<file path="config.mk">
export PLATFORM = asap7
export DESIGN_NAME = fib_seq_ctrl
export DESIGN_NICKNAME = d
export VERILOG_FILES = /design/src/rtl/fib_pkg.sv /design/src/rtl/fib_acc.sv /design/src/rtl/fib_seq_ctrl.sv
export SDC_FILE = /design/constraint.sdc
export NUM_CORES = 1
export LEC_CHECK = 0
export BUFFER_PORTS_ARGS = -buffer_cell BUFx3_ASAP7_75t_R
export CAP_MARGIN = 15
export CELL_PAD_IN_SITES_DETAIL_PLACEMENT = 2
export CELL_PAD_IN_SITES_GLOBAL_PLACEMENT = 2
export CORE_AREA = 1.2 1.2 10.1 10.3
export CORNER = BC
export CTS_CLUSTER_DIAMETER = 40
export DETAILED_ROUTE_END_ITERATION = 8
export DIE_AREA = 0 0 11.3 11.5
export GPL_TIMING_DRIVEN = 0
export HOLD_SLACK_MARGIN = 15.0
export MAX_ROUTING_LAYER = M5
export PLACE_DENSITY_LB_ADDON = 0.25
export RECOVER_POWER = 100
export SLEW_MARGIN = 10
export SYNTH_ARGS = -nofsm -noshare
export SYNTH_HDL_FRONTEND = slang
export SYNTH_HIERARCHICAL = 1
export SYNTH_MINIMUM_KEEP_SIZE = 0
export SYNTH_SLANG_ARGS = --single-unit
</file>
<file path="constraint.sdc">
# times in ps, capacitances in fF
create_clock -name clk -period 240 [get_ports clk]
set_input_delay 0 -clock clk [delete_from_list [all_inputs] [get_ports clk]]
set_output_delay 0 -clock clk [all_outputs]
set_load 2 [all_outputs]
</file>
<file path="src/rtl/fib_pkg.sv">
// ---------------------------------------------------------------------------
// fib_pkg
// Shared definitions for the Fibonacci sequencer slice.
//   state_e : sequencer FSM states (IDLE, LOAD, RUN, FIN)
//   N_W     : default width of index n, counter ts and Alu dec bus
//   F_W     : default result width
//   FIB_SAT : saturation value for the default result width
// ---------------------------------------------------------------------------
package fib_pkg;

  localparam int N_W = 3;
  localparam int F_W = 8;

  localparam logic [F_W-1:0] FIB_SAT = '1;

  typedef enum logic [1:0] {
    IDLE = 2'd0,
    LOAD = 2'd1,
    RUN  = 2'd2,
    FIN  = 2'd3
  } state_e;

endpackage

</file>
<file path="src/rtl/fib_acc.sv">
// ---------------------------------------------------------------------------
// fib_acc
// Fibonacci accumulator pair (a, b) with a saturating adder.
// Ports:
//   clk    in   system clock, rising edge
//   rst_n  in   asynchronous active-low reset
//   init_i in   load a=0, b=1 and clear the overflow flag
//   step_i in   advance one iteration: a<=b, b<=sat(a+b)
//   b_o    out  current b (F(k) after k-1 steps)
//   ovf_o  out  sticky saturation flag, cleared by init_i
// ---------------------------------------------------------------------------
module fib_acc
  import fib_pkg::*;
#(
  parameter int F_W = fib_pkg::F_W
) (
  input  logic           clk,
  input  logic           rst_n,
  input  logic           init_i,
  input  logic           step_i,
  output logic [F_W-1:0] b_o,
  output logic           ovf_o
);

  logic [F_W-1:0] a_q, a_d;
  logic [F_W-1:0] b_q, b_d;
  logic           ovf_q, ovf_d;
  logic [F_W:0]   sum;

  always_comb begin
    a_d   = a_q;
    b_d   = b_q;
    ovf_d = ovf_q;
    // One extra bit so the carry-out flags saturation directly.
    sum   = {1'b0, a_q} + {1'b0, b_q};
    if (init_i) begin
      a_d   = '0;
      b_d   = F_W'(1);
      ovf_d = 1'b0;
    end else if (step_i) begin
      a_d = b_q;
      if (sum[F_W]) begin
        b_d   = '1;
        ovf_d = 1'b1;
      end else begin
        b_d = sum[F_W-1:0];
      end
    end
  end

  always_ff @(posedge clk or negedge rst_n) begin
    if (!rst_n) begin
      a_q   <= '0;
      b_q   <= '0;
      ovf_q <= 1'b0;
    end else begin
      a_q   <= a_d;
      b_q   <= b_d;
      ovf_q <= ovf_d;
    end
  end

  assign b_o   = b_q;
  assign ovf_o = ovf_q;

endmodule

</file>
<file path="src/rtl/fib_seq_ctrl.sv">
// ---------------------------------------------------------------------------
// fib_seq_ctrl
// Sequencer for the external 3-bit decrement/compare Alu of the Fibonacci
// datapath. Latches n on an accepted start, loads it into the Alu counter
// path, steps the counter down once per iteration while the accumulator pair
// advances, and presents F(n) with a one-cycle done pulse.
// Ports:
//   clk       in   system clock, rising edge
//   rst_n     in   asynchronous active-low reset
//   start     in   request, accepted only in IDLE (and not with abort)
//   abort     in   synchronous cancel back to IDLE, no done
//   n         in   Fibonacci index, sampled on the accepted start
//   busy      out  high in LOAD, RUN and FIN
//   done      out  one-cycle pulse in FIN
//   result    out  F(n), valid from done until the next accepted start
//   overflow  out  saturation occurred in the current/last run
//   alu_n     out  latched index, to Alu n
//   alu_ts    out  counter register, to Alu ts
//   alu_ins   out  Alu select: 1 = dec returns n, 0 = dec returns ts-1
//   alu_modes out  Alu compare mode (always 0: lt means ts<=1)
//   alu_dec   in   Alu mux/decrement output
//   alu_lt    in   Alu terminal flag
// ---------------------------------------------------------------------------
module fib_seq_ctrl
  import fib_pkg::*;
#(
  parameter int N_W = fib_pkg::N_W,
  parameter int F_W = fib_pkg::F_W
) (
  input  logic           clk,
  input  logic           rst_n,
  input  logic           start,
  input  logic           abort,
  input  logic [N_W-1:0] n,
  output logic           busy,
  output logic           done,
  output logic [F_W-1:0] result,
  output logic           overflow,
  output logic [N_W-1:0] alu_n,
  output logic [N_W-1:0] alu_ts,
  output logic           alu_ins,
  output logic           alu_modes,
  input  logic [N_W-1:0] alu_dec,
  input  logic           alu_lt
);

  state_e         state_q, state_d;
  logic [N_W-1:0] n_q, n_d;
  logic [N_W-1:0] ts_q, ts_d;
  logic [F_W-1:0] result_q, result_d;
  logic [F_W-1:0] fin_val;
  logic           acc_init;
  logic           acc_step;
  logic [F_W-1:0] acc_b;
  logic           acc_ovf;

  fib_acc #(
    .F_W(F_W)
  ) u_acc (
    .clk   (clk),
    .rst_n (rst_n),
    .init_i(acc_init),
    .step_i(acc_step),
    .b_o   (acc_b),
    .ovf_o (acc_ovf)
  );

  always_comb begin
    state_d  = state_q;
    n_d      = n_q;
    ts_d     = ts_q;
    result_d = result_q;
    acc_init = 1'b0;
    acc_step = 1'b0;
    alu_ins  = 1'b0;
    busy     = 1'b1;
    done     = 1'b0;
    // F(0) is 0, but the accumulator starts with b=1, so n=0 is special-cased.
    fin_val  = (n_q == '0) ? '0 : acc_b;

    unique case (state_q)
      IDLE: begin
        busy = 1'b0;
        if (start && !abort) begin
          n_d     = n;
          state_d = LOAD;
        end
      end
      LOAD: begin
        alu_ins = 1'b1;
        if (abort) begin
          state_d = IDLE;
        end else begin
          ts_d     = alu_dec;
          acc_init = 1'b1;
          result_d = '0;
          state_d  = RUN;
        end
      end
      RUN: begin
        if (abort) begin
          state_d = IDLE;
        end else if (alu_lt) begin
          state_d = FIN;
        end else begin
          acc_step = 1'b1;
          ts_d     = alu_dec;
        end
      end
      FIN: begin
        // An abort here drops the pulse and leaves result untouched.
        state_d = IDLE;
        if (!abort) begin
          done     = 1'b1;
          result_d = fin_val;
        end
      end
      default: state_d = IDLE;
    endcase
  end

  always_ff @(posedge clk or negedge rst_n) begin
    if (!rst_n) begin
      state_q  <= IDLE;
      n_q      <= '0;
      ts_q     <= '0;
      result_q <= '0;
    end else begin
      state_q  <= state_d;
      n_q      <= n_d;
      ts_q     <= ts_d;
      result_q <= result_d;
    end
  end

  // The register only captures F(n) at the end of FIN; bypass it during the
  // done cycle so result is already valid alongside the pulse.
  assign result    = done ? fin_val : result_q;
  assign overflow  = acc_ovf;
  assign alu_n     = n_q;
  assign alu_ts    = ts_q;
  assign alu_modes = 1'b0;

endmodule

</file>
==> impl_metrics.py, run 1 <==
metrics = {
    "global_routing": {
        "grt_pass1_wl_um": 1220,
        "overflow": 0,
        "grtUsageTotal": 0.0968,
        "grt_max_degree": 34,
        "grt_pass1_vias": 2421,
    },
    "detailed_routing": {
        "drc": 0,
        "ant_nets": 0,
        "vias": 2311,
        "drtIter0Drc": 50,
        "viasPerCell": 6.05,
        "wl_m4_um": 28,
        "wl_m2_um": 300,
        "dr.pass1.iters": 3,
        "wl_um": 760,
        "wl_m3_um": 411,
        "wl_per_cell_um": 1.99,
    },
    "timing": {
        "drv_slew": 0,
        "slew-limit-headroom": 0.610,
        "fin_worst_skew_ps": 4.52,
        "fin_crit_sh": 0.973,
        "worst_slew_pin_slew_ps": 125,
        "setup_violations": 0,
        "setup_tns_ps": 0,
        "max_freq_mhz": 4280,
        "rsz0062_at_grt": "no",
        "period_minus_slack_ps": 233,
        "final_hold_viol_count": 0,
    },
    "yosys": {
        "ys_ff_latch": 33,
        "post_synth.cell_area_avg_um2": 0.144,
        "netlist_instances": 208,
        "syn_area_um2": 30.0,
        "synthTopCellsByArea": "DFFASRHQNx1 42%, OA211x2 5.1%, INVx1 5.0%",
        "synth_top_cell_area_share": 0.417,
        "ys_seq_area_frac": 0.417,
        "ys_types": 41,
        "yosysWarnings": 33,
        "synth_top_cell_by_area": "DFFASRHQNx1",
    },
    "worst_setup_path": {
        "worstPathCellList": "OR2x2 -> FAx1 -> INVx1 -> AO221x2 -> AND2x4 -> XNOR2x1 -> OR4x1 -> OA211x2",
        "slowest_delay_ps": 52,
        "timing.rr.start": "u_acc/b_o[0]",
        "r2r_slack_ps": 7,
        "critPathTopFamily": "simple AND/OR/NAND/NOR gates",
        "cp_max_fo": 4,
        "cp.arrival_ps": 269,
        "crit_required_ps": 276,
        "worst-path-buf-inv": 1,
        "critPathLaunchType": "register",
        "reg2regPathDepth": 8,
        "critical_path_class": "reg2reg",
        "slowest_stage": "DFFASRHQNx1",
        "endpoint_kind": "register",
        "worstReg2RegEnd": "u_acc/b_o[4]",
    },
    "cells_and_area": {
        "instances_no_fill": 382,
        "fillers": 563,
        "area_growth_pct": 31.5,
        "multiInputGateArea_um2": 15.0,
        "layout-drive-gt1-share": 0.472,
        "num-nets-final": 327,
        "fin_area_um2": 39.5,
        "antennaDiodeCount": 0,
        "seqCellArea_um2": 12.5,
        "fin_util": 0.500,
    },
    "power": {
        "total_leakage_power_nw": 21.4,
        "powerDensity_mw_per_mm2": 18800,
        "ir_worst_vdd_mv": 3.90,
        "p_total_mw": 0.743,
    },
    "die": {
        "die_w_um": 11.3,
        "core_area_um2": 78.9,
        "start_util": 0.380,
        "die_height_um": 11.5,
        "std_cell_rows": 33,
        "ios": 30,
        "die_area_um2": 130,
    },
    "cts": {
        "cts_tree": "built",
        "clockBufferDepth": 2,
        "cts_buffers": 5,
        "htreeDepth": 2,
        "postCtsResizedCells": 0,
        "clk_pin_slew_ps": 29,
        "worstSkewPairLatency_ps": 40,
        "cts-root-buf": "BUFx2",
        "cts.sinks": 33,
    },
    "hold_path": {
        "min_delay_worst_endpoint": "state_q[0]",
        "hold_depth": 6,
        "min_path_type": "in2reg",
        "hold_start": "start",
    },
    "flow_run": {
        "drv_cap": 0,
    },
    "placement": {
        "place_hpwl_um": 469,
        "dp.cells": 333,
        "port_buffers": 28,
        "placed_area_um2": 35.7,
        "routabilityCongestion": 0.580,
    },
    "run_status": {
        "outcome": "complete, no violations",
    },
}
cell usage in the layout, fill, tap and decap left out, drive strengths merged, types with 2 or more instances in the layout:
master     count
AO22          16
NAND2         15
MAJ            4
DFFASRHQN     33
OR2            8
OA21           6
OR4            3
XOR2           6
AND3           7
INV           35
AND2           9
AOI211         2
OAI21          3
AOI21          2
TIEHI         33
AOI221         2
OA211         13
BUF           84
OR3            6
AO21          11
XNOR2          4
AND4           2
NOR2           6
cell type report:
cell class / count / share of cell area
multi-input combinational: 130 / 0.380
sequential: 33 / 0.317
timing repair buffer: 68 / 0.130
tap: 66 / 0.0488
inverter: 34 / 0.0377
tie: 34 / 0.0377
buffer: 9 / 0.0255
clock buffer: 7 / 0.0211
clock inverter: 1 / 0.00222
per-layer routing:
layer  vias up  share of wire  GRT usage
M7           -              0          -
M6           0              0          -
M5           0          0.024     0.0195
M4          24          0.037     0.0198
M3          68           0.54      0.166
M2        1336           0.39      0.153
M1         883              -          -
logic make-up (layout without fill, tap and decap cells):
| logic type | count (synthesis) | in the layout | share of synthesized area |
|---|---|---|---|
| XOR/XNOR | 10 | 10 | 0.0549 |
| other | 3 | 34 | 0.00437 |
| buffers and inverters | 43 | 119 | 0.0831 |
| flip-flops | 33 | 33 | 0.417 |
| AND/OR/NAND/NOR | 56 | 56 | 0.174 |
| AO/OA/AOI/OAI | 58 | 59 | 0.242 |
| adder cells (fa/ha/maj) | 5 | 5 | 0.0243 |
worst max path at each step:
| stage | startpoint | endpoint | slack, ps | cells after the start |
|---|---|---|---|---|
| after floorplan | u_acc/a_q[0] | u_acc/b_o[2] | 9 | 8 |
| after global placement | u_acc/a_q[0] | u_acc/b_o[3] | -8 | 8 |
| after detailed placement | u_acc/a_q[0] | u_acc/b_o[3] | -10 | 8 |
| after CTS | u_acc/b_o[0] | u_acc/b_o[4] | 7 | 8 |
| after global routing | u_acc/b_o[0] | u_acc/b_o[3] | 1 | 8 |
| final | u_acc/b_o[0] | u_acc/b_o[4] | 7 | 8 |
flip-flops by register name, indices dropped and copies added, names as in the netlist:
signal       cells
u_acc/ovf_o      1
result_q         8
alu_ts           3
state_q          2
u_acc/b_o        8
u_acc/a_q        8
alu_n            3
Yosys cell counts (all sizes together):
cell type  number
AND2            9
AND3            7
AND4            2
AO21           11
AO22           16
AO221           1
AOI21           2
AOI211          2
AOI221          2
BUF             9
DFFASRHQN      33
FA              1
INV            34
MAJ             4
NAND2          15
NOR2            6
OA21            6
OA211          13
OA222           1
OA31            1
OA33            1
OAI21           2
OR2             8
OR3             6
OR4             3
TIEHI           2
TIELO           1
XNOR2           4
XOR2            6
tightest hold or removal path, delay by kind of cell:
family                 cells  cell delay, ps
AO/OA/AOI/OAI              1              12
buffers and inverters      3              35
AND/OR/NAND/NOR            2              24
where the power goes:
group / switching, mW / internal [mW] / leakage, nW / total [mW]
clock: 0.0816 / 0.0872 / 0.739 / 0.169
sequential: 0.0435 / 0.205 / 3.53 / 0.249
combinational: 0.149 / 0.176 / 17.1 / 0.325
timing repair:
action,CTS,global route
endpoints found under the setup margin,6,1
hold buffers,36,0
gates cloned,1,0
pin swaps,1,0
setup buffers,2,2
endpoints found under the hold margin,49,0
stage by stage:
step           worst slack [ps]  hold WS (ps)
3_5_place_dp              -9.56          10.9
2_1_floorplan              9.10         -16.9
3_3_place_gp              -7.97          10.6
4_1_cts                    7.48          15.7
6_report                   6.59          16.2
5_1_grt                    1.37          16.6
Power figures use the tool's default switching activity.
==> run 2, diff against run 1 <==
--- a/config.mk
+++ b/config.mk
@@ -5,20 +5,21 @@
 export SDC_FILE = /design/constraint.sdc
 export NUM_CORES = 1
 export LEC_CHECK = 0
-export BUFFER_PORTS_ARGS = -buffer_cell BUFx3_ASAP7_75t_R
-export CAP_MARGIN = 15
+export CAP_MARGIN = 20
 export CELL_PAD_IN_SITES_DETAIL_PLACEMENT = 2
 export CELL_PAD_IN_SITES_GLOBAL_PLACEMENT = 2
-export CORE_AREA = 1.2 1.2 10.1 10.3
+export CORE_AREA = 1.2 1.2 9.8 10
 export CORNER = BC
 export CTS_CLUSTER_DIAMETER = 40
 export DETAILED_ROUTE_END_ITERATION = 8
-export DIE_AREA = 0 0 11.3 11.5
+export DIE_AREA = 0 0 11 11.2
+export DONT_BUFFER_PORTS = 1
 export GPL_TIMING_DRIVEN = 0
 export HOLD_SLACK_MARGIN = 15.0
 export MAX_ROUTING_LAYER = M5
 export PLACE_DENSITY_LB_ADDON = 0.25
 export RECOVER_POWER = 100
+export SETUP_SLACK_MARGIN = 10.0
 export SLEW_MARGIN = 10
 export SYNTH_ARGS = -nofsm -noshare
 export SYNTH_HDL_FRONTEND = slang
==> impl_metrics.py, run 2 (synthesis results as in run 1) <==
metrics = {
    "die": {
        "ios": 30,
        "start_util": 0.407,
        "die_height_um": 11.2,
        "std_cell_rows": 32,
        "core_area_um2": 73.7,
        "die_w_um": 11,
        "die_area_um2": 123,
    },
    "cts": {
        "clk_pin_slew_ps": 27,
        "cts.sinks": 33,
        "htreeDepth": 2,
        "cts_buffers": 5,
        "worstSkewPairLatency_ps": 40,
        "cts_tree": "built",
        "postCtsResizedCells": 0,
        "cts-root-buf": "BUFx2",
        "clockBufferDepth": 2,
    },
    "cells_and_area": {
        "multiInputGateArea_um2": 14.8,
        "seqCellArea_um2": 12.5,
        "fin_util": 0.517,
        "final_cell_mix": "58 x BUFx2, 34 x INVx1, 33 x DFFASRHQNx1, 33 x TIEHIx1, 15 x AO22x1",
        "final_common_cell": "BUFx2",
        "fillers": 513,
        "antennaDiodeCount": 0,
        "fin_area_um2": 38.1,
        "num-nets-final": 313,
        "layout-drive-gt1-share": 0.417,
        "area_growth_pct": 27.0,
    },
    "timing": {
        "slew-limit-headroom": 0.659,
        "period_minus_slack_ps": 231,
        "fin_ws_ps": 9.02,
        "setup_violations": 0,
        "fin_worst_skew_ps": 4.23,
        "final_hold_viol_count": 0,
        "drv_slew": 0,
        "rsz0062_at_grt": "yes",
        "setup_tns_ps": 0,
        "max_freq_mhz": 4330,
        "fin_crit_sh": 0.962,
        "worst_slew_pin_slew_ps": 109,
    },
    "placement": {
        "port_buffers": 0,
        "post-place-ws_ps": -7.99,
        "placed_area_um2": 33.2,
        "place_hpwl_um": 448,
        "routabilityCongestion": 0.588,
    },
    "worst_setup_path": {
        "r2r_slack_ps": 9,
        "cp.arrival_ps": 266,
        "cp_max_fo": 10,
        "endpoint_kind": "register",
        "crit_required_ps": 275,
        "critical_path_class": "reg2reg",
        "critPathLaunchType": "register",
    },
    "detailed_routing": {
        "wl_um": 811,
        "top_layer": "M5",
        "wl_m2_um": 291,
        "vias": 2334,
        "drc": 0,
        "dr.pass1.iters": 4,
        "ant_nets": 0,
        "wl_per_cell_um": 2.22,
        "drtIter0Drc": 37,
        "viasPerCell": 6.38,
        "wl_m4_um": 49,
        "wl_m3_um": 443,
    },
    "power": {
        "internal_power_mw": 0.466,
        "total_leakage_power_nw": 20.1,
        "netSwitchingPower_mw": 0.276,
        "ir_worst_vdd_mv": 3.18,
        "clock_power_share": 0.227,
        "powerDensity_mw_per_mm2": 19500,
        "p_comb_frac": 0.440,
        "sw_frac_of_total": 0.372,
        "seq_power_share": 0.334,
    },
    "hold_path": {
        "min_path_type": "in2reg",
    },
    "global_routing": {
        "grt_max_degree": 34,
        "overflow": 0,
        "grt_pass1_vias": 2369,
        "grt_pass1_wl_um": 1250,
        "grtUsageTotal": 0.107,
    },
    "run_status": {
        "outcome": "complete, no violations",
    },
    "flow_run": {
        "drv_cap": 0,
    },
}
-- run 2: cell count changes in the layout (fill, tap and decap cells not counted) --
cell and change:
AO22x1 +8, AO22x2 -8, BUFx2 -7, BUFx3 -7, OR3x1 +1, OR3x4 -1
-- run 2: worst max-delay path: stages (launching register included) --
cell and delay [ps]:
DFFASRHQNx1 48, BUFx2 20, OR2x4 27, OR2x2 25, INVx1 25, INVx1 18, BUFx2 26, OA211x2 32
-- run 2: layout make-up --
cell class,instances,share of cell area
timing repair buffer,54,0.106
clock inverter,1,0.00230
multi-input combinational,130,0.389
buffer,9,0.0264
tie,34,0.0390
sequential,33,0.328
clock buffer,7,0.0218
inverter,34,0.0390
tap,64,0.0490
-- run 2: timing repair --
item / in CTS / in global routing
gates cloned: 1 / 0
setup endpoints to repair: 9 / 16
pin swaps: 1 / 6
endpoints found under the hold margin: 49 / 0
hold buffers: 44 / 0
setup buffers: 3 / 7
-- run 2: power by group through the flow --
stage | logic (mW) | clock network, mW | registers, mW
floorplan | 0.244 | 0 | 0.249
global placement | 0.261 | 0 | 0.254
detailed placement | 0.263 | 0 | 0.255
CTS | 0.314 | 0.166 | 0.247
global route | 0.341 | 0.174 | 0.250
finish | 0.326 | 0.168 | 0.247
-- run 2: final timing paths --
check                            startpoint      endpoint  cells past startpoint
worst min-delay path                  start    state_q[0]                      6
min in group asynchronous             rst_n  u_acc/b_o[5]                      5
worst max register to register   state_q[0]  u_acc/a_q[4]                      7
max in group asynchronous             rst_n    state_q[1]                      5
worst min register to register  result_q[5]   result_q[5]                      2
worst max-delay path             state_q[0]  u_acc/a_q[4]                      7
-- run 2: metal layers --
metal / GRT usage / vias to the layer above
M1: - / 852
M2: 0.150 / 1348
M3: 0.194 / 110
M4: 0.0271 / 24
M5: 0.0218 / 0
M6: - / 0
M7: - / -
-- run 2: stage by stage --
stage,total power [mW],std cells,hold WS (ps)
after global routing,0.765,366,17.6
final,0.742,366,17.4
after global placement,0.515,303,-16.2
after floorplan,0.493,239,-16.9
after CTS,0.727,359,17.0
after detailed placement,0.519,303,-16.3
==> run 3, diff against run 2 <==
--- a/config.mk
+++ b/config.mk
@@ -5,19 +5,20 @@
 export SDC_FILE = /design/constraint.sdc
 export NUM_CORES = 1
 export LEC_CHECK = 0
+export ABC_AREA = 1
 export CAP_MARGIN = 20
 export CELL_PAD_IN_SITES_DETAIL_PLACEMENT = 2
 export CELL_PAD_IN_SITES_GLOBAL_PLACEMENT = 2
-export CORE_AREA = 1.2 1.2 9.8 10
+export CORE_AREA = 1.2 1.2 10.5 10.7
 export CORNER = BC
 export CTS_CLUSTER_DIAMETER = 40
 export DETAILED_ROUTE_END_ITERATION = 8
-export DIE_AREA = 0 0 11 11.2
+export DIE_AREA = 0 0 11.7 11.9
 export DONT_BUFFER_PORTS = 1
 export GPL_TIMING_DRIVEN = 0
 export HOLD_SLACK_MARGIN = 15.0
 export MAX_ROUTING_LAYER = M5
-export PLACE_DENSITY_LB_ADDON = 0.25
+export PLACE_DENSITY = 0.84
 export RECOVER_POWER = 100
 export SETUP_SLACK_MARGIN = 10.0
 export SLEW_MARGIN = 10
==> impl_metrics.py, run 3 <==
metrics = {
    "worst_setup_path": {
        "cp_max_fo": 10,
        "crit_required_ps": 240,
        "endpoint_kind": "primary output",
        "cp.arrival_ps": 231,
        "critical_path_class": "reg2out",
        "timing.rr.start": "u_acc/b_o[0]",
        "worstReg2RegEnd": "u_acc/b_o[1]",
        "critPathLaunchType": "register",
        "r2r_slack_ps": 10,
        "reg2regPathDepth": 10,
    },
    "cells_and_area": {
        "antennaDiodeCount": 0,
        "fin_util": 0.520,
        "layout-drive-gt1-share": 0.311,
        "fillers": 610,
        "final_common_cell": "BUFx2",
        "final_cell_mix": "74 x BUFx2, 44 x NAND2x1, 37 x INVx1",
        "seqCellArea_um2": 12.5,
        "num-nets-final": 377,
        "multiInputGateArea_um2": 19.2,
        "area_growth_pct": 24.3,
    },
    "timing": {
        "slew-limit-headroom": 0.631,
        "setup_violations": 0,
        "fin_worst_skew_ps": 3.24,
        "final_hold_viol_count": 0,
        "setup_tns_ps": 0,
        "period_minus_slack_ps": 231,
        "drv_slew": 0,
        "rsz0062_at_grt": "yes",
        "fin_crit_sh": 0.961,
        "worst_slew_pin_slew_ps": 118,
        "fin_ws_ps": 9.44,
        "max_freq_mhz": 4340,
    },
    "power": {
        "powerDensity_mw_per_mm2": 19000,
        "ir_worst_vdd_mv": 3.44,
        "p_total_mw": 0.836,
        "total_leakage_power_nw": 23.4,
    },
    "yosys": {
        "ys_types": 35,
        "synth_top_cell_area_share": 0.353,
        "synthTopCellsByArea": "DFFASRHQNx1 35%, OAI21x1 12%, NAND2x1 11%",
        "yosysWarnings": 33,
        "ys_ff_latch": 33,
        "post-synth-top-count-cell": "NAND2x1",
        "async_flop_share": 1.00,
        "syn_area_um2": 35.4,
        "synthFlopType": "DFFASRHQNx1",
        "netlist_instances": 265,
        "netlist_top_cells_count": "44 x NAND2x1, 38 x INVx1, 36 x OAI21x1, 33 x DFFASRHQNx1, 21 x NOR2x1",
        "post_synth.cell_area_avg_um2": 0.134,
        "synth_top_cell_by_area": "DFFASRHQNx1",
        "ys_seq_area_frac": 0.353,
    },
    "global_routing": {
        "overflow": 0,
        "grtUsageTotal": 0.118,
        "grt_pass1_vias": 2721,
        "grt_pass1_wl_um": 1540,
        "grt_max_degree": 34,
    },
    "cts": {
        "htreeDepth": 2,
        "cts_buffers": 5,
        "cts-root-buf": "BUFx2",
        "clockBufferDepth": 2,
        "worstSkewPairLatency_ps": 39,
        "clk_pin_slew_ps": 25,
        "cts_tree": "built",
        "cts.sinks": 33,
    },
    "detailed_routing": {
        "viasPerCell": 6.10,
        "dr.pass1.iters": 4,
        "ant_nets": 0,
        "vias": 2646,
        "wl_per_cell_um": 2.25,
        "drtIter0Drc": 46,
        "wl_um": 975,
        "drc": 0,
    },
    "placement": {
        "post-place-ws_ps": -13.1,
        "place_hpwl_um": 540,
        "routabilityCongestion": 0.568,
        "port_buffers": 0,
    },
    "die": {
        "die_area_um2": 139,
        "start_util": 0.418,
        "die_w_um": 11.7,
        "ios": 30,
        "std_cell_rows": 34,
        "core_area_um2": 84.8,
        "die_height_um": 11.9,
    },
    "hold_path": {
        "min_path_type": "in2async",
    },
    "run_status": {
        "outcome": "complete, no violations",
    },
    "flow_run": {
        "drv_cap": 0,
    },
}
run 3: cell count changes after synthesis, moves of 7 or more:
cell,change
AO22x2,-10
AND2x2,-7
NOR2x1,+16
AOI21x1,+9
OAI22x1,+7
OAI21x1,+34
OR2x2,-7
OA211x2,-13
NAND2x1,+30
run 3: layout make-up:
cell class / instances / area share
clock inverters: 1 / 0.00165
well taps: 68 / 0.0450
tie cells: 34 / 0.0338
repair buffers: 62 / 0.104
flip-flops and latches: 33 / 0.284
multi-input cells: 171 / 0.436
inverters: 41 / 0.0430
plain buffers: 17 / 0.0387
clock buffers: 7 / 0.0139
run 3: cell families after synthesis:
kind of cell    Yosys count  synth area share
compound gates           72             0.232
xor+xnor                 14            0.0642
fa+ha+maj                 2           0.00946
buf+inv                  58             0.102
flops                    33             0.353
other cells               3           0.00370
simple gates             83             0.235
run 3: what timing repair did:
| action | in CTS | in global routing |
|---|---|---|
| setup endpoints to repair | 15 | 15 |
| hold buffers | 55 | 0 |
| resized for setup | 1 | 4 |
| pin swaps | 1 | 1 |
| setup buffers | 5 | 2 |
| endpoints found under the hold margin | 59 | 0 |
run 3: per-layer routing:
metal  track usage  wire (um)  vias to the layer above
M4          0.0279         61                       22
M2           0.176        356                     1527
M3           0.210        535                      109
M1               -          -                      988
M5          0.0200         21                        0
M6               -          0                        0
M7               -          0                        -
run 3: power breakdown:
part / switching (mW) / internal [mW] / leakage (nW) / total, mW
Sequential: 0.0345 / 0.202 / 3.44 / 0.236
Clock: 0.0766 / 0.0543 / 0.462 / 0.131
Combinational: 0.282 / 0.188 / 19.5 / 0.469
Total: 0.393 / 0.443 / 23.4 / 0.836
run 3: metrics by stage:
stage	hold WS [ps]	instances	instance area [um^2]
CTS	18.2	432	43.9
finish	21.2	434	44.1
global placement	-15.9	364	38.8
global route	23.3	434	44.1
detailed placement	-16.0	364	38.8
floorplan	-16.9	296	36.8
run 3: worst max path at each step:
stage                  from           end  slack, ps  cells past startpoint
6_report         state_q[1]     result[3]          9                      5
4_1_cts          state_q[0]  u_acc/b_o[0]          9                      9
5_1_grt        u_acc/b_o[0]  u_acc/b_o[1]          3                     10
2_1_floorplan    state_q[0]  u_acc/b_o[0]         13                      8
3_5_place_dp     state_q[0]  u_acc/b_o[0]        -13                      6
3_3_place_gp     state_q[0]  u_acc/b_o[0]        -12                      6
run 3: worst max-delay path, stage by stage (launching register included):
cell and delay (ps):
DFFASRHQNx1 55, BUFx2 27, OR3x1 22, BUFx2 24, BUFx2 35, OAI21x1 22
